This run uses the IHP SG13G2 PDK with a modified .lib file. The gates' delay, capacitance and power values were changed, so the results differ from those of the original IHP SG13G2. The other PDK files (.lef, .gds, wire RC) are unchanged.

<file path="config.mk">
export PLATFORM = ihp-sg13g2
export DESIGN_NAME = mem_copy_engine
export DESIGN_NICKNAME = d
export VERILOG_FILES = /design/src/rtl/mem_copy_engine.sv
export SDC_FILE = /design/constraint.sdc
export NUM_CORES = 1
export LEC_CHECK = 0
export ABC_AREA = 1
export BUFFER_PORTS_ARGS = -buffer_cell sg13g2_buf_2
export CAP_MARGIN = 30
export CORE_AREA = 18 18 139 142
export DETAILED_ROUTE_END_ITERATION = 10
export DIE_AREA = 0 0 157 160
export LIB_FILES = /design/modified/sg13g2_stdcell_typ_1p20V_25C.lib
export PLACE_DENSITY = 0.59
export SYNTH_ARGS = -nofsm -noshare
export SYNTH_HDL_FRONTEND = slang
export SYNTH_SLANG_ARGS = --single-unit
export TNS_END_PERCENT = 30
</file>
<file path="constraint.sdc">
create_clock -name clk -period 4.15 [get_ports clk]
set_input_delay 0.83 -clock clk [delete_from_list [all_inputs] [get_ports clk]]
set_output_delay 0.83 -clock clk [all_outputs]
set_load 0.1 [all_outputs]
</file>
<file path="src/rtl/mem_copy_engine.sv">
`default_nettype none
// ============================================================================
//  Module      : mem_copy_engine
//  Description : Byte-wide block copy master for the data_mem port. Reads len
//                bytes from an ascending source region and writes them to an
//                ascending destination region, one byte per RD/(WT)/WR pass.
//  Revision    : 1.0 - initial release
// ============================================================================
module mem_copy_engine #(
    parameter int READ_LAT = 1
) (
    input  logic       clk,
    input  logic       rst_n,
    input  logic       start,
    input  logic [7:0] src_addr,
    input  logic [7:0] dst_addr,
    input  logic [7:0] len,
    output logic       busy,
    output logic       done,
    output logic [7:0] mem_addr,
    output logic [7:0] mem_wdata,
    output logic       mem_r_w,
    input  logic [7:0] mem_rdata
);

    localparam logic [2:0] c_idle = 3'd0;
    localparam logic [2:0] c_rd   = 3'd1;
    localparam logic [2:0] c_wt   = 3'd2;
    localparam logic [2:0] c_wr   = 3'd3;
    localparam logic [2:0] c_fin  = 3'd4;

    logic [2:0] r_state;
    logic [2:0] w_state_nxt;

    logic [7:0] r_src;
    logic [7:0] r_dst;
    logic [7:0] r_len;
    logic [7:0] r_idx;
    logic [7:0] r_buf;

    logic       r_busy;
    logic       r_done;
    logic       r_mem_r_w;
    logic [7:0] r_mem_addr;

    logic       w_busy_nxt;
    logic       w_done_nxt;
    logic       w_mem_r_w_nxt;
    logic [7:0] w_mem_addr_nxt;

    logic       w_accept;
    logic [7:0] w_idx_inc;

    assign w_accept  = (r_state == c_idle) && start && (len != 8'd0);
    assign w_idx_inc = r_idx + 8'd1;

    // The write data bus is the byte buffer itself; it only changes on entry
    // to WR, so it naturally holds its last value in IDLE and FIN.
    assign busy      = r_busy;
    assign done      = r_done;
    assign mem_r_w   = r_mem_r_w;
    assign mem_addr  = r_mem_addr;
    assign mem_wdata = r_buf;

    // State register together with the registered outputs
    always_ff @(posedge clk) begin
        if (!rst_n) begin
            r_state    <= c_idle;
            r_busy     <= 1'b0;
            r_done     <= 1'b0;
            r_mem_r_w  <= 1'b0;
            r_mem_addr <= 8'h00;
        end else begin
            r_state    <= w_state_nxt;
            r_busy     <= w_busy_nxt;
            r_done     <= w_done_nxt;
            r_mem_r_w  <= w_mem_r_w_nxt;
            r_mem_addr <= w_mem_addr_nxt;
        end
    end

    // Next-state decode; WT is skipped entirely for a zero-latency memory
    always_comb begin
        w_state_nxt = r_state;
        case (r_state)
            c_idle: begin
                if (start) begin
                    w_state_nxt = (len != 8'd0) ? c_rd : c_fin;
                end
            end
            c_rd:    w_state_nxt = (READ_LAT == 0) ? c_wr : c_wt;
            c_wt:    w_state_nxt = c_wr;
            c_wr:    w_state_nxt = (w_idx_inc == r_len) ? c_fin : c_rd;
            c_fin:   w_state_nxt = c_idle;
            default: w_state_nxt = c_idle;
        endcase
    end

    // Output decode from the upcoming state so every output is a flop
    always_comb begin
        w_busy_nxt     = (w_state_nxt == c_rd) || (w_state_nxt == c_wt) ||
                         (w_state_nxt == c_wr);
        w_done_nxt     = (w_state_nxt == c_fin);
        w_mem_r_w_nxt  = (w_state_nxt == c_wr);
        w_mem_addr_nxt = r_mem_addr;
        case (w_state_nxt)
            // RD is entered either fresh from IDLE (index 0) or from WR
            // with the index about to advance.
            c_rd:    w_mem_addr_nxt = (r_state == c_idle) ? src_addr
                                                          : (r_src + w_idx_inc);
            c_wr:    w_mem_addr_nxt = r_dst + r_idx;
            default: w_mem_addr_nxt = r_mem_addr;
        endcase
    end

    // Copy context: latched on acceptance, index advances after each write,
    // read data captured on the edge that enters WR
    always_ff @(posedge clk) begin
        if (!rst_n) begin
            r_src <= 8'h00;
            r_dst <= 8'h00;
            r_len <= 8'h00;
            r_idx <= 8'h00;
            r_buf <= 8'h00;
        end else begin
            if (w_accept) begin
                r_src <= src_addr;
                r_dst <= dst_addr;
                r_len <= len;
                r_idx <= 8'h00;
            end else if ((r_state == c_wr) && (w_state_nxt == c_rd)) begin
                r_idx <= w_idx_inc;
            end
            if (w_state_nxt == c_wr) begin
                r_buf <= mem_rdata;
            end
        end
    end

endmodule
`default_nettype wire
</file>
<file path="ihp-sg13g2_excerpts/config.mk">
# From ihp-sg13g2/config.mk (excerpt)
# The design's config.mk overrides what is set with ?=.
export DONT_USE_CELLS += \
sg13g2_lgcp_1 \
sg13g2_sighold \
sg13g2_slgcp_1 \
sg13g2_dfrbp_2
export MIN_ROUTING_LAYER    ?= Metal2
export MAX_ROUTING_LAYER    ?= Metal5
</file>
<file path="ihp-sg13g2_excerpts/tech.lef">
# From ihp-sg13g2/lef/sg13g2_tech.lef (excerpt)
LAYER Metal2
  TYPE ROUTING ;
  DIRECTION VERTICAL ;
  PITCH 0.48 ;
  WIDTH 0.20 ;
END Metal2
LAYER Metal3
  TYPE ROUTING ;
  DIRECTION HORIZONTAL ;
  PITCH 0.42 ;
  WIDTH 0.20 ;
END Metal3
LAYER Metal4
  TYPE ROUTING ;
  DIRECTION VERTICAL ;
  PITCH 0.48 ;
  WIDTH 0.20 ;
END Metal4
LAYER Metal5
  TYPE ROUTING ;
  DIRECTION HORIZONTAL ;
  PITCH 0.42 ;
  WIDTH 0.20 ;
END Metal5
# From ihp-sg13g2/lef/sg13g2_stdcell.lef (excerpt)
SITE CoreSite
  CLASS CORE ;
  SIZE 0.48 BY 3.78 ;
END CoreSite
</file>
<file path="ihp-sg13g2_excerpts/setRC.tcl">
# From ihp-sg13g2/setRC.tcl (excerpt)
# kohm/um and pF/um, for estimates until the routed wires are extracted.
set_layer_rc -layer Metal2 -resistance 2.53519E-03 -capacitance 1.69121E-04
set_layer_rc -layer Metal3 -resistance 1.54329E-03 -capacitance 1.82832E-04
set_layer_rc -layer Metal4 -resistance 6.31424E-04 -capacitance 1.66454E-04
set_layer_rc -layer Metal5 -resistance 6.84051E-04 -capacitance 8.57431E-05
set_wire_rc -signal -resistance 2.07259E-03 -capacitance 1.73072E-04
set_wire_rc -clock -resistance 2.48603E-03 -capacitance 1.44812E-04
</file>
<file path="ihp-sg13g2_excerpts/modified/cells.lib">
/* Modified .lib (not the original IHP SG13G2 values) */
/* Excerpt of the modified library that the flow read. Cells: for some kinds of gate, the type with
   the most instances after synthesis (run 1). Some cells of the worst setup path after layout (run
   1) are included. Delay tables are given for some arcs of that path, cut to the rows and columns
   near its slews and loads. Of an arc's conditions, only those that set its delay on the path are
   kept. The other tables are samples, cut to their first index points. Everything else is left out.
   */
/* /design/modified/sg13g2_stdcell_typ_1p20V_25C.lib (modified) */
library (sg13g2_stdcell_typ_1p20V_25C) {
  delay_model : table_lookup;
  capacitive_load_unit (1,pf);
  leakage_power_unit : "1pW";
  time_unit : "1ns";
  voltage_unit : "1V";
  nom_voltage : 1.2;
  power_lut_template (POWER_7x7ds1) {
    variable_1 : input_transition_time;
    variable_2 : total_output_net_capacitance;
  }
  lu_table_template (TIMING_DELAY_7x7ds1) {
    variable_1 : input_net_transition;
    variable_2 : total_output_net_capacitance;
  }
  power_lut_template (passive_POWER_7x1ds1) {
    variable_1 : input_transition_time;
  }
  cell (sg13g2_a21oi_1) {
    area : 9.072;
    cell_leakage_power : 124.78;
    pin (Y) {
      direction : "output";
      function : "!((A1*A2)+B1)";
      max_capacitance : 0.3;
    }
    pin (A1) {
      direction : "input";
      capacitance : 0.00370712;
    }
    pin (A2) {
      direction : "input";
      capacitance : 0.00375087;
    }
    pin (B1) {
      direction : "input";
      capacitance : 0.0035403;
    }
  }
  cell (sg13g2_a21oi_2) {
    area : 14.5152;
    pin (Y) {
      direction : "output";
      function : "!((A1*A2)+B1)";
      max_capacitance : 0.6;
      timing () {
        related_pin : "B1";
        timing_sense : negative_unate;
        timing_type : combinational;
        when : "(A1 * !A2)";
        cell_rise (TIMING_DELAY_7x7ds1) {
          index_1 ("0.0186, 0.0966");
          index_2 ("0.001, 0.0468");
          values ( \
            "0.0566809, 0.249849", \
            "0.0931366, 0.299532" \
          );
        }
      }
    }
    pin (A1) {
      direction : "input";
      capacitance : 0.00715004;
    }
    pin (A2) {
      direction : "input";
      capacitance : 0.00747874;
    }
    pin (B1) {
      direction : "input";
      capacitance : 0.00693734;
    }
  }
  cell (sg13g2_and2_1) {
    area : 9.072;
    cell_leakage_power : 114.216;
    pin (X) {
      direction : "output";
      function : "(A*B)";
      max_capacitance : 0.3;
      timing () {
        related_pin : "A";
        timing_sense : positive_unate;
        timing_type : combinational;
        cell_rise (TIMING_DELAY_7x7ds1) {
          index_1 ("0.0186, 0.0966, 0.174");
          index_2 ("0.001, 0.0234");
          values ( \
            "0.053701, 0.109416", \
            "0.0797746, 0.136278", \
            "0.0968849, 0.154058" \
          );
        }
      }
    }
    pin (A) {
      direction : "input";
      capacitance : 0.00216118;
    }
    pin (B) {
      direction : "input";
      capacitance : 0.0021557;
    }
  }
  cell (sg13g2_buf_1) {
    area : 7.2576;
    cell_leakage_power : 78.3251;
    pin (X) {
      direction : "output";
      function : "A";
      max_capacitance : 0.3;
      timing () {
        related_pin : "A";
        timing_sense : positive_unate;
        timing_type : combinational;
        cell_rise (TIMING_DELAY_7x7ds1) {
          index_1 ("0.0186, 0.0966, 0.174");
          index_2 ("0.0234, 0.039, 0.0648, 0.108");
          values ( \
            "0.113009, 0.155713, 0.226203, 0.34395", \
            "0.146243, 0.189017, 0.259396, 0.377324", \
            "0.167363, 0.210056, 0.280553, 0.398323" \
          );
        }
      }
    }
    pin (A) {
      direction : "input";
      capacitance : 0.00190125;
    }
  }
  cell (sg13g2_dfrbpq_1) {
    area : 48.9888;
    cell_leakage_power : 602.409;
    pin (Q) {
      direction : "output";
      function : "IQ";
      max_capacitance : 0.3;
      timing () {
        related_pin : "CLK";
        timing_sense : non_unate;
        timing_type : rising_edge;
        cell_rise (TIMING_DELAY_7x7ds1) {
          index_1 ("0.0186, 0.0966");
          index_2 ("0.001, 0.0234");
          values ( \
            "0.12505, 0.177245", \
            "0.155106, 0.207762" \
          );
        }
      }
    }
    pin (CLK) {
      direction : "input";
      capacitance : 0.00335131;
      internal_power () {
        rise_power (passive_POWER_7x1ds1) {
          index_1 ("0.0186, 0.0966, 0.174");
          values ( \
            "0.0129248, 0.0124728, 0.0125037" \
          );
        }
      }
    }
    pin (D) {
      direction : "input";
      capacitance : 0.00171774;
    }
    pin (RESET_B) {
      direction : "input";
      capacitance : 0.00615486;
    }
    ff (IQ,IQN) {
      clear : "RESET_B'";
      clocked_on : "CLK";
      next_state : "D";
    }
  }
  cell (sg13g2_inv_1) {
    area : 5.4432;
    cell_leakage_power : 48.5125;
    pin (Y) {
      direction : "output";
      function : "!(A)";
      max_capacitance : 0.3;
      timing () {
        related_pin : "A";
        timing_sense : negative_unate;
        timing_type : combinational;
        cell_rise (TIMING_DELAY_7x7ds1) {
          index_1 ("0.0186, 0.0966");
          index_2 ("0.001, 0.0234, 0.039");
          values ( \
            "0.01748, 0.0721624, 0.108916", \
            "0.0338584, 0.108272, 0.146491" \
          );
        }
      }
      internal_power () {
        related_pin : "A";
        rise_power (POWER_7x7ds1) {
          index_1 ("0.0186, 0.0966");
          index_2 ("0.001, 0.0234");
          values ( \
            "0.00167021, 0.00214778", \
            "0.00166971, 0.00188194" \
          );
        }
      }
    }
    pin (A) {
      direction : "input";
      capacitance : 0.0030395;
    }
  }
  cell (sg13g2_nand2_1) {
    area : 7.2576;
    cell_leakage_power : 64.9965;
    pin (Y) {
      direction : "output";
      function : "!(A*B)";
      max_capacitance : 0.3;
    }
    pin (A) {
      direction : "input";
      capacitance : 0.00328996;
    }
    pin (B) {
      direction : "input";
      capacitance : 0.00339506;
    }
  }
  cell (sg13g2_nand2_2) {
    area : 10.8864;
    pin (Y) {
      direction : "output";
      function : "!(A*B)";
      max_capacitance : 0.6;
      timing () {
        related_pin : "A";
        timing_sense : negative_unate;
        timing_type : combinational;
        cell_fall (TIMING_DELAY_7x7ds1) {
          index_1 ("0.174, 0.3294");
          index_2 ("0.001, 0.0468, 0.078");
          values ( \
            "0.0616686, 0.20996, 0.282824", \
            "0.0778622, 0.267665, 0.352843" \
          );
        }
      }
    }
    pin (A) {
      direction : "input";
      capacitance : 0.00637445;
    }
    pin (B) {
      direction : "input";
      capacitance : 0.00651297;
    }
  }
  cell (sg13g2_nor2_1) {
    area : 7.2576;
    cell_leakage_power : 97.8497;
    pin (Y) {
      direction : "output";
      function : "!(A+B)";
      max_capacitance : 0.3;
      internal_power () {
        related_pin : "B";
        rise_power (POWER_7x7ds1) {
          index_1 ("0.0186, 0.0966, 0.174");
          index_2 ("0.001, 0.0234");
          values ( \
            "0.00343525, 0.00407778", \
            "0.00330696, 0.00368824", \
            "0.00354394, 0.00365422" \
          );
        }
      }
    }
    pin (A) {
      direction : "input";
      capacitance : 0.00258458;
    }
    pin (B) {
      direction : "input";
      capacitance : 0.0024812;
    }
  }
  cell (sg13g2_nor2_2) {
    area : 10.8864;
    pin (Y) {
      direction : "output";
      function : "!(A+B)";
      max_capacitance : 0.3;
      timing () {
        related_pin : "B";
        timing_sense : negative_unate;
        timing_type : combinational;
        cell_rise (TIMING_DELAY_7x7ds1) {
          index_1 ("0.0186, 0.0966");
          index_2 ("0.001, 0.0234, 0.039");
          values ( \
            "0.0288866, 0.092365, 0.134827", \
            "0.047974, 0.123915, 0.16733" \
          );
        }
      }
    }
    pin (A) {
      direction : "input";
      capacitance : 0.00493282;
    }
    pin (B) {
      direction : "input";
      capacitance : 0.00476367;
    }
  }
  cell (sg13g2_o21ai_1) {
    area : 9.072;
    cell_leakage_power : 72.1848;
    pin (Y) {
      direction : "output";
      function : "!((A1+A2)*B1)";
      max_capacitance : 0.3;
      timing () {
        related_pin : "A1";
        timing_sense : negative_unate;
        timing_type : combinational;
        cell_rise (TIMING_DELAY_7x7ds1) {
          index_1 ("0.0186, 0.0966");
          index_2 ("0.001, 0.0234, 0.039");
          values ( \
            "0.0601573, 0.201264, 0.297886", \
            "0.0858135, 0.230429, 0.327305" \
          );
        }
      }
    }
    pin (A1) {
      direction : "input";
      capacitance : 0.00407958;
    }
    pin (A2) {
      direction : "input";
      capacitance : 0.00404213;
    }
    pin (B1) {
      direction : "input";
      capacitance : 0.00388365;
    }
  }
  cell (sg13g2_tiehi) {
    area : 7.2576;
    cell_leakage_power : 51.0982;
    pin (L_HI) {
      direction : "output";
      function : "1";
    }
  }
  cell (sg13g2_xnor2_1) {
    area : 14.5152;
    cell_leakage_power : 161.657;
    pin (Y) {
      direction : "output";
      function : "!(A^B)";
      max_capacitance : 0.3;
      timing () {
        related_pin : "B";
        timing_sense : non_unate;
        timing_type : combinational;
        cell_fall (TIMING_DELAY_7x7ds1) {
          index_1 ("0.174, 0.3294");
          index_2 ("0.001, 0.0234");
          values ( \
            "0.0741574, 0.182167", \
            "0.0922948, 0.227866" \
          );
        }
      }
    }
    pin (A) {
      direction : "input";
      capacitance : 0.0069148;
    }
    pin (B) {
      direction : "input";
      capacitance : 0.00625862;
    }
  }
}
</file>
The following results are with the modified .lib, not the original.
---- Use of the excerpt's cells after synthesis (run 1) ----
cells by type
  library cell      count  total area (sq um)
  nor2_1            106    769.3
  dfrbpq_1          53     2596.4
  inv_1             42     228.6
  nand2_1           20     145.2
  a21oi_1           17     154.2
  o21ai_1           16     145.2
  xnor2_1           15     217.7
  buf_1             12     87.1
  and2_1            7      63.5
  a21oi_2           5      72.6
  nor2_2            3      32.7
  nand2_2           2      21.8
  tiehi             1      7.3
  other types (15)  99     1055.8
  total             398    5597.3

---- Slew, load and delay along the final worst setup path (run 1) ----
Loads are pin plus wire capacitance. Wire resistance can move a delay away from a plain table lookup.
launch
  path type ............................... reg2reg
  launch clock arrival .................... 0.2303 ns
arc by arc
  library cell  timing arc  edges       wire delay to the input (ns)  input slew (ns)  load capacitance (pF)  cell delay (ns)
  dfrbpq_1      CLK->Q      rise->rise  0.0000                        0.0599           0.0068                 0.1545
  buf_1         A->X        rise->rise  0.0001                        0.0304           0.0500                 0.1906
  nand2_2       A->Y        rise->fall  0.0004                        0.2040           0.0094                 0.0934
  nor2_1        B->Y        fall->rise  0.0001                        0.0686           0.0109                 0.1043
  nor2_1        B->Y        rise->fall  0.0001                        0.1028           0.0029                 0.0471
  nor2_1        B->Y        fall->rise  0.0000                        0.0304           0.0256                 0.1729
  xnor2_1       B->Y        rise->fall  0.0002                        0.2065           0.0037                 0.0915
  nor4_1        D->Y        fall->rise  0.0000                        0.0470           0.0062                 0.1329
  nand2_1       A->Y        rise->fall  0.0001                        0.1511           0.0071                 0.0990
  nor4_2        C->Y        fall->rise  0.0001                        0.0734           0.0101                 0.1518
  nor2b_2       A->Y        rise->fall  0.0000                        0.1352           0.0215                 0.0808
  nor2_2        B->Y        fall->rise  0.0001                        0.0580           0.0306                 0.1278
  buf_1         A->X        rise->rise  0.0001                        0.1315           0.0282                 0.1688
  buf_1         A->X        rise->rise  0.0004                        0.1190           0.0367                 0.1886
  nor2_1        B->Y        rise->fall  0.0002                        0.1519           0.0102                 0.0832
  a21oi_2       B1->Y       fall->rise  0.0002                        0.0607           0.0032                 0.0858
  nor2_1        B->Y        rise->fall  0.0000                        0.0672           0.0024                 0.0366
at the end point
  arrival ................................. 2.2420 ns
  data required time ...................... 4.2827 ns
  setup slack ............................. 2.0407 ns

The following results are with the modified .lib, not the original.
==> impl_metrics.json, run 1 <==
{
  "vias": 2712,
  "wl_metal4_um": 214,
  "synth_area_sq_um": 5600,
  "initial_utilization": 0.384,
  "hpwl_um": 9130,
  "p_clk_frac": 0.173,
  "cts_made_buffers": 9,
  "p_comb_frac": 0.213,
  "holdBufCountCts": 0,
  "cts_buffer_depth": 2,
  "drv_slew": 0,
  "stdcell_count": 520,
  "fin_tns_setup_ps": 0,
  "drv_fanout": 0,
  "synthTopCellsByArea": "dfrbpq_1, nor2_1, nor3_1",
  "status": "finished clean",
  "post-route-util": 0.455,
  "cts_tree": "built",
  "die_width_um": 157,
  "root_buffer": "buf_4",
  "vias_per_cell": 5.22,
  "port-buffer-count": 53,
  "diodes": 0,
  "ys_ff_latch": 53,
  "intPower_mw": 1.13,
  "min_period_ps": 2110,
  "post_drt_wl_per_cell_um": 21.5,
  "setup_ws_ps": 2040,
  "nFillCells": 925,
  "cts_resized": 0,
  "clk_pin_slew_ps": 60,
  "power_leakage_nw": 462,
  "hold_viol": 0,
  "syn_avg_cell_area_sq_um": 14.1,
  "gp_congestion": 0.514,
  "max_cap_violations": 0,
  "postSynthCellCount": 398,
  "wl_metal3_um": 4660,
  "grt_pass1_wl_um": 18000,
  "grt_util_all_layers": 0.0634,
  "final_nets": 554,
  "rows": 32,
  "yosysUniqueCellTypes": 28,
  "total_power_mw": 1.48,
  "post-route-period-util": 0.508,
  "grt_setup_unrepaired": "no",
  "worst_pin_slew_ps": 250,
  "postLayoutCellArea_sq_um": 6630,
  "path_max_fanout": 8,
  "synth_top_area_share": 0.464,
  "hold_path_class": "flop to flop",
  "ys_warn_count": 1,
  "syn2layout_area_growth_pct": 18.5,
  "antenna_found_initial": 0,
  "drcViolationCount": 0,
  "grt_pass1_vias": 2821,
  "die_h_um": 160,
  "p_sw_frac": 0.233,
  "skew_ps": 7.91,
  "synth_top_area_cell": "dfrbpq_1",
  "p_per_area_nw_per_um2": 223,
  "first_iter_violations": 107,
  "drive_above_1_share": 0.160,
  "cp.arrival_ps": 2240,
  "pin_count": 54,
  "wl_um": 11200,
  "dp_cells": 508,
  "crit_type": "flop to flop",
  "r2r_setup_slack_ps": 2040,
  "clock_latency_ps": 230,
  "net-switching-power_mw": 0.344,
  "crit_path_start_kind": "flop",
  "max_clock_freq_ghz": 0.474,
  "clock_sinks": 53,
  "end_kind": "flop",
  "cts.htree.levels": 3,
  "vdd_drop_max_v": 0.00338,
  "ys_seq_area_frac": 0.464,
  "cts_setup_buffers": 0,
  "p_seq_frac": 0.613,
  "hold_slack_ps": 263,
  "firstDrtPassIters": 4,
  "core_area_sq_um": 14600,
  "slew_headroom": 0.900,
  "grt_max_degree": 9,
  "pre_cts_slack_ps": 1960,
  "placed_cell_area_sq_um": 6460,
  "grt_remaining_overflow": 0,
  "crit_required_ps": 4280,
  "num_tap_cells": 0,
  "wl_metal2_um": 6280,
  "die_area_sq_um": 25100,
  "setup_viol": 0,
  "drtAntennaViolNets": 0
}
[cells in the final DEF, fill, tap and decap left out]
cell type    n
nor2_1     106
dfrbpq_1    53
tiehi       53
buf_2       53
nor3_1      47
inv_1       42
nand2_1     20
buf_1       20
a21oi_1     17
o21ai_1     16
xnor2_1     15
nor2b_1     15
buf_4       12
xor2_1       8
and2_1       7
nor2b_2      5
a21oi_2      5
a22oi_1      4
a221oi_1     4
nor2_2       3
nand2b_1     3
nand3_1      3
nor4_1       2
nand2_2      2
nor3_2       2
and3_1       1
nor4_2       1
nand3b_1     1
[metal layers]
layer	global-route usage	share of wire	vias to the layer above
Metal5	0	0.0021	-
Metal3	0.0953	0.42	41
Metal4	0	0.019	3
Metal1	-	-	1506
Metal2	0.165	0.56	1162
[state kept, by name (all words and copies together) (netlist names)]
register and cells:
busy 1, mem_addr 8, mem_r_w 1, mem_wdata 8, r_dst 8, r_idx 8, r_len 8, r_src 8
r_state 3
[cell families (layout without fill, tap and decap cells)]
| kind of cell | after synthesis | after routing | share of synthesized area |
|---|---|---|---|
| AO/OA/AOI/OAI | 46 | 46 | 0.0846 |
| XOR/XNOR | 23 | 23 | 0.0596 |
| buffers and inverters | 57 | 127 | 0.0665 |
| flip-flops | 53 | 53 | 0.464 |
| other | 1 | 53 | 0.00130 |
| AND/OR/NAND/NOR | 218 | 218 | 0.324 |
[worst max-delay path: stages (launching register included)]
cell and delay, ps:
dfrbpq_1 150, buf_1 190, nand2_2 90, nor2_1 100, nor2_1 50, nor2_1 170, xnor2_1 90, nor4_1 130
nand2_1 100, nor4_2 150, nor2b_2 80, nor2_2 130, buf_1 170, buf_1 190, nor2_1 80, a21oi_2 90
nor2_1 40
[final cells by class]
type | count | area, sq um | area share
Clock buffer | 12 | 174 | 0.0263
Inverter | 42 | 229 | 0.0345
Multi-Input combinational cell | 287 | 2620 | 0.395
Sequential cell | 53 | 2600 | 0.392
Tie cell | 53 | 385 | 0.0580
Timing Repair Buffer | 73 | 626 | 0.0944
[worst paths after layout]
| check | from | to | depth (start not counted) |
|---|---|---|---|
| hold reg to reg | r_dst[4]$_SDFFE_PN0P_ | r_dst[4]$_SDFFE_PN0P_ | 2 |
| setup reg to reg | r_idx[0]$_SDFFE_PP0P_ | mem_addr[1]$_SDFFE_PN0P_ | 16 |
| setup / recovery | r_idx[0]$_SDFFE_PP0P_ | mem_addr[1]$_SDFFE_PN0P_ | 16 |
| hold / removal | r_dst[4]$_SDFFE_PN0P_ | r_dst[4]$_SDFFE_PN0P_ | 2 |
[power groups by stage]
stage	logic (mW)	clock network (mW)	registers, mW
after floorplan	0.165	0	0.998
after global placement	0.314	0	0.920
after detailed placement	0.317	0	0.921
after CTS	0.318	0.266	0.908
after global routing	0.345	0.286	0.911
final	0.316	0.256	0.907
[synthesized netlist by cell type]
master    number
nor2b_2        5
buf_1         12
buf_2          1
nor2_1       106
nand3b_1       1
nand2b_1       3
a21oi_2        5
xnor2_1       15
inv_1         42
nor3_1        47
tiehi          1
and3_1         1
nand3_1        3
xor2_1         8
a21oi_1       17
and2_1         7
buf_8          2
nor2_2         3
nand2_2        2
nor4_2         1
a22oi_1        4
nor4_1         2
nand2_1       20
dfrbpq_1      53
nor2b_1       15
a221oi_1       4
o21ai_1       16
nor3_2         2
Power figures use the tool's default switching activity.
==> run 2, diff against run 1 <==
--- a/config.mk
+++ b/config.mk
@@ -12,7 +12,7 @@
 export DETAILED_ROUTE_END_ITERATION = 10
 export DIE_AREA = 0 0 157 160
 export LIB_FILES = /design/modified/sg13g2_stdcell_typ_1p20V_25C.lib
-export PLACE_DENSITY = 0.59
+export PLACE_DENSITY = 0.61
 export SYNTH_ARGS = -nofsm -noshare
 export SYNTH_HDL_FRONTEND = slang
 export SYNTH_SLANG_ARGS = --single-unit
==> constraint.sdc (replaced) <==
create_clock -name clk -period 1.9 [get_ports clk]
set_input_delay 0.38 -clock clk [delete_from_list [all_inputs] [get_ports clk]]
set_output_delay 0.38 -clock clk [all_outputs]
set_load 0.1 [all_outputs]
The following results are with the modified .lib, not the original.
==> run 2 against run 1 <==
Critical path type unchanged. Utilization grew 0.59 points. Final area grew 1.3%. Fmax grew 30%. Flip-flop and latch count is the same. Critical endpoint is now mem_addr[3]$_SDFFE_PN0P_. Critical path depth shrank 1. Sequential share of layout area shrank 0.50 points. Non-clock buffer count grew 11. Combinational power grew 120%. Clock skew grew 1.0 ps. Register-to-register slack lost 1800 ps.
==> impl_metrics.json, run 2 (synthesis results as in run 1) <==
{
  "min_period_ps": 1620,
  "syn2layout_area_growth_pct": 20.0,
  "post-route-util": 0.461,
  "min_from": "r_len[3]$_SDFFE_PN0P_",
  "vias": 2726,
  "path_depth": 15,
  "clock_sinks": 53,
  "hold_viol": 0,
  "vias_per_cell": 5.13,
  "use_metal2": 0.158,
  "num_tap_cells": 0,
  "grt_util_all_layers": 0.0632,
  "crit_type": "flop to flop",
  "final_common_cell": "nor2_1",
  "clk_pin_slew_ps": 50,
  "grtUsagemetal3": 0.100,
  "post_drt_wl_per_cell_um": 20.7,
  "rows": 32,
  "cts_tree": "built",
  "cp.arrival_ps": 1750,
  "crit_start": "r_idx[1]$_SDFFE_PP0P_",
  "root_buffer": "buf_4",
  "hold_slack_ps": 260,
  "setup_ws_ps": 277,
  "max_cap_violations": 0,
  "cp_top_family": "simple AND/OR/NAND/NOR gates",
  "initial_utilization": 0.384,
  "grt_max_degree": 9,
  "slew_headroom": 0.893,
  "max_clock_freq_ghz": 0.616,
  "port-buffer-count": 53,
  "drive_above_1_share": 0.162,
  "grt_busiest_layer": "Metal2",
  "drv_fanout": 0,
  "cts_made_buffers": 9,
  "final_nets": 565,
  "post-route-period-util": 0.854,
  "nFillCells": 951,
  "cp_slowest_cell": "dfrbpq_1",
  "antenna_found_initial": 0,
  "wl_um": 11000,
  "die_width_um": 157,
  "path_cells": "nand2_2 -> nor3_2 -> nand2_2 -> nor2_2 -> nor2_1 -> nor2_2 -> inv_1 -> nand2_1 -> nand2_1 -> nor4_2 -> nor2b_2 -> nor2_2 -> buf_1 -> a21oi_2 -> nor2_1",
  "hpwl_um": 9160,
  "cts_buffer_depth": 2,
  "gp_congestion": 0.520,
  "drv_slew": 0,
  "pre_cts_slack_ps": 203,
  "drtAntennaViolNets": 0,
  "grt_pass1_wl_um": 18000,
  "max_stage_delay_ps": 200,
  "critPathBufInv": 2,
  "die_area_sq_um": 25100,
  "first_iter_violations": 91,
  "grt_remaining_overflow": 0,
  "postLayoutCellArea_sq_um": 6720,
  "power_leakage_nw": 452,
  "min_path_cells": 2,
  "diodes": 0,
  "firstDrtPassIters": 4,
  "fin_tns_setup_ps": 0,
  "crit_top_cell": "nor2_2",
  "reg2regPathDepth": 15,
  "worst_pin_slew_ps": 269,
  "drcViolationCount": 0,
  "timing.rr.start": "r_idx[1]$_SDFFE_PP0P_",
  "core_area_sq_um": 14600,
  "grtUsagemetal4": 0.000177,
  "mostFrequentLayoutCells": "nor2_1, buf_2, dfrbpq_1, tiehi, nor3_1",
  "p_per_area_nw_per_um2": 482,
  "setup_viol": 0,
  "grt_setup_unrepaired": "no",
  "crit_required_ps": 2030,
  "clock_latency_ps": 230,
  "placed_cell_area_sq_um": 6540,
  "cts.htree.levels": 3,
  "status": "finished clean",
  "pin_count": 54,
  "vdd_drop_max_v": 0.00539,
  "skew_ps": 8.91,
  "grt_pass1_vias": 2966,
  "die_h_um": 160,
  "path_max_fanout": 7,
  "crit_path_start_kind": "flop",
  "hold_path_class": "flop to flop",
  "end_kind": "flop"
}
-- run 2: cell count changes in the layout (fill, tap and decap cells not counted) --
cell and delta:
buf_2 +3, buf_1 +8
-- run 2: path summary, 6_finish.rpt --
check,end,slack (ps)
max,mem_addr[3]$_SDFFE_PN0P_,280
min,r_len[3]$_SDFFE_PN0P_,260
max reg2reg,mem_addr[3]$_SDFFE_PN0P_,280
min reg2reg,r_len[3]$_SDFFE_PN0P_,260
-- run 2: worst reg2reg max path, stage by stage (launching register included) --
cell and delay, ps:
dfrbpq_1 200, nand2_2 80, nor3_2 130, nand2_2 90
nor2_2 60, nor2_1 40, nor2_2 90, inv_1 50
nand2_1 40, nand2_1 60, nor4_2 160, nor2b_2 80
nor2_2 110, buf_1 160, a21oi_2 110, nor2_1 60
-- run 2: what timing repair did --
item,4_1_cts,5_1_grt
gates resized for setup,0,1
hold buffers,0,0
setup endpoints to repair,0,1
setup buffers,0,0
-- run 2: final cells by class --
type	count	area, sq um	share of cell area
Clock buffer	12	174	0.0259
Multi-Input combinational cell	287	2620	0.390
Inverter	42	229	0.0340
Timing Repair Buffer	84	711	0.106
Sequential cell	53	2600	0.387
Tie cell	53	385	0.0573
-- run 2: per-layer routing --
metal | wire, um | vias to the layer above
Metal1 | - | 1529
Metal2 | 6100 | 1175
Metal3 | 4790 | 22
Metal4 | 133 | 0
Metal5 | 0 | -
-- run 2: power breakdown --
group / total, mW / switching (mW) / internal, mW
registers: 1.99 / 0.0478 / 1.94
logic: 0.693 / 0.431 / 0.263
clock network: 0.561 / 0.275 / 0.286
total: 3.24 / 0.753 / 2.49
-- run 2: metrics by stage --
stage,power (mW),instances
after floorplan,2.54,450
after global placement,2.71,519
after detailed placement,2.71,519
after CTS,3.27,531
after global routing,3.38,531
final,3.24,531
==> run 3, diff against run 2 <==
--- a/config.mk
+++ b/config.mk
@@ -12,7 +12,7 @@
 export DETAILED_ROUTE_END_ITERATION = 10
 export DIE_AREA = 0 0 157 160
 export LIB_FILES = /design/modified/sg13g2_stdcell_typ_1p20V_25C.lib
-export PLACE_DENSITY = 0.61
+export PLACE_DENSITY = 0.59
 export SYNTH_ARGS = -nofsm -noshare
 export SYNTH_HDL_FRONTEND = slang
 export SYNTH_SLANG_ARGS = --single-unit
==> constraint.sdc (replaced) <==
create_clock -name clk -period 1.7 [get_ports clk]
set_input_delay 0.34 -clock clk [delete_from_list [all_inputs] [get_ports clk]]
set_output_delay 0.34 -clock clk [all_outputs]
set_load 0.1 [all_outputs]
The following results are with the modified .lib, not the original.
==> run 3 against run 2 <==
Final area increased by 2.1%. Worst setup slack got worse by 140 ps. Critical path depth rose by 1. Combinational power up 15%. Flip-flop and latch count did not move. Final cell count grew 2.1%. Sequential share of layout area down 0.70 points. Critical path type unchanged. Largest cell class unchanged. Largest power group unchanged. Highest routed layer unchanged.
==> impl_metrics.json, run 3 (synthesis results as in run 1) <==
{
  "vdd_drop_max_v": 0.00708,
  "initial_utilization": 0.384,
  "num_tap_cells": 0,
  "cts.htree.levels": 3,
  "gp_congestion": 0.519,
  "final_nets": 576,
  "cts_tree": "built",
  "worst_pin_slew_ps": 308,
  "crit_type": "flop to flop",
  "die_h_um": 160,
  "rows": 32,
  "drive_above_1_share": 0.194,
  "max_cap_violations": 0,
  "crit_path_start_kind": "flop",
  "min_path_cells": 2,
  "path_max_fanout": 7,
  "r2r-end": "mem_addr[1]$_SDFFE_PN0P_",
  "p_sw_frac": 0.234,
  "holdBufCountCts": 0,
  "final_common_cell": "nor2_1",
  "skew_ps": 6.40,
  "root_buffer": "buf_4",
  "clock_sinks": 53,
  "drtAntennaViolNets": 0,
  "die_width_um": 157,
  "clk_pin_slew_ps": 60,
  "pin_count": 54,
  "mostFrequentLayoutCells": "nor2_1, buf_2, tiehi",
  "grt_remaining_overflow": 0,
  "reg2regPathDepth": 16,
  "max_clock_freq_ghz": 0.639,
  "p_clk_frac": 0.173,
  "p_comb_frac": 0.219,
  "p_seq_frac": 0.608,
  "crit_required_ps": 1840,
  "core_area_sq_um": 14600,
  "wl_metal3_um": 4970,
  "timing.rr.start": "r_idx[1]$_SDFFE_PP0P_",
  "intPower_mw": 2.80,
  "diodes": 0,
  "slew_headroom": 0.877,
  "setup_viol": 0,
  "first_iter_violations": 111,
  "p_per_area_nw_per_um2": 532,
  "post-route-period-util": 0.921,
  "drcViolationCount": 0,
  "port-buffer-count": 53,
  "post_drt_wl_per_cell_um": 20.9,
  "grt_setup_unrepaired": "yes",
  "antenna_found_initial": 0,
  "cts_buffer_depth": 2,
  "wl_metal4_um": 115,
  "drv_slew": 0,
  "grt_max_degree": 9,
  "stdcell_count": 542,
  "wl_um": 11300,
  "hold_viol": 0,
  "hold_slack_ps": 261,
  "die_area_sq_um": 25100,
  "syn2layout_area_growth_pct": 22.5,
  "crit_start": "r_idx[1]$_SDFFE_PP0P_",
  "endpoint": "mem_addr[1]$_SDFFE_PN0P_",
  "drv_fanout": 0,
  "cp.arrival_ps": 1710,
  "min_period_ps": 1570,
  "cts_made_buffers": 9,
  "vias_per_cell": 5.13,
  "hold_path_class": "flop to flop",
  "net-switching-power_mw": 0.853,
  "dp_cells": 526,
  "grt_pass1_wl_um": 18000,
  "wl_metal2_um": 6220,
  "grt_pass1_vias": 2805,
  "status": "finished clean",
  "vias": 2783,
  "power_leakage_nw": 446,
  "total_power_mw": 3.65,
  "hpwl_um": 9210,
  "firstDrtPassIters": 4,
  "grt_util_all_layers": 0.0639,
  "post-route-util": 0.470,
  "clock_latency_ps": 230,
  "end_kind": "flop",
  "r2r_setup_slack_ps": 130
}
run 3: cell count changes in the layout (fill, tap and decap cells not counted), moves of 2 or more:
| cell | before | now |
|---|---|---|
| nor2b_1 | 15 | 13 |
| buf_1 | 28 | 33 |
| nor2_1 | 106 | 101 |
| buf_2 | 56 | 61 |
| dfrbpq_2 | 0 | 3 |
| nor2_2 | 3 | 8 |
| nor2b_2 | 5 | 7 |
| dfrbpq_1 | 53 | 50 |
run 3: critical path, cell delays in order (launching register included):
cell and delay, ps:
dfrbpq_2 180, nand2_2 70, nor3_2 160, nand2_2 100
nor2_2 60, nor2_1 40, nor2_2 100, inv_1 50
nand2_1 40, nand2_1 80, nor4_2 160, nor2b_2 60
nor2_2 70, buf_4 120, nor2_1 50, a21oi_2 90
nor2_1 40
run 3: layer usage:
layer | part of all wire | track usage | vias up
Metal5 | 0 | 0 | -
Metal4 | 0.010 | 0 | 0
Metal3 | 0.44 | 0.102 | 37
Metal2 | 0.55 | 0.159 | 1198
Metal1 | - | - | 1548
run 3: worst min path at each step:
stage / start / end / slack (ps)
global route: len[7] / r_len[7]$_SDFFE_PN0P_ / 250
floorplan: r_len[3]$_SDFFE_PN0P_ / r_len[3]$_SDFFE_PN0P_ / 230
detailed placement: r_len[3]$_SDFFE_PN0P_ / r_len[3]$_SDFFE_PN0P_ / 250
global placement: mem_wdata[0]$_SDFFE_PN0P_ / mem_wdata[0]$_SDFFE_PN0P_ / 250
finish: r_len[3]$_SDFFE_PN0P_ / r_len[3]$_SDFFE_PN0P_ / 260
CTS: src_addr[3] / r_src[3]$_SDFFE_PN0P_ / 250
run 3: metrics by stage:
stage / worst slack [ps] / cell area [sq um] / TNS [ps]
after floorplan: 258 / 5970 / 0
after global placement: 135 / 6600 / 0
after detailed placement: 71.4 / 6600 / 0
after CTS: 32.0 / 6770 / 0
after global routing: -1.92 / 6850 / -1.92
final: 135 / 6850 / 0
run 3: layout make-up:
| type | instances | area [sq um] |
|---|---|---|
| tie | 53 | 385 |
| multi-input combinational | 287 | 2660 |
| clock buffer | 12 | 174 |
| sequential | 53 | 2600 |
| inverter | 42 | 230 |
| fill | 944 | 7720 |
| timing repair buffer | 95 | 807 |
run 3: repair_timing:
item,in CTS,in global routing
gates resized for setup,0,17
setup buffers,0,5
setup endpoints to repair,0,16
run 3: power groups by stage:
| stage | sequential [mW] | clock (mW) | combinational [mW] |
|---|---|---|---|
| floorplan | 2.44 | 0 | 0.403 |
| global placement | 2.25 | 0 | 0.788 |
| detailed placement | 2.25 | 0 | 0.791 |
| CTS | 2.22 | 0.662 | 0.792 |
| global route | 2.23 | 0.709 | 0.869 |
| finish | 2.22 | 0.632 | 0.800 |
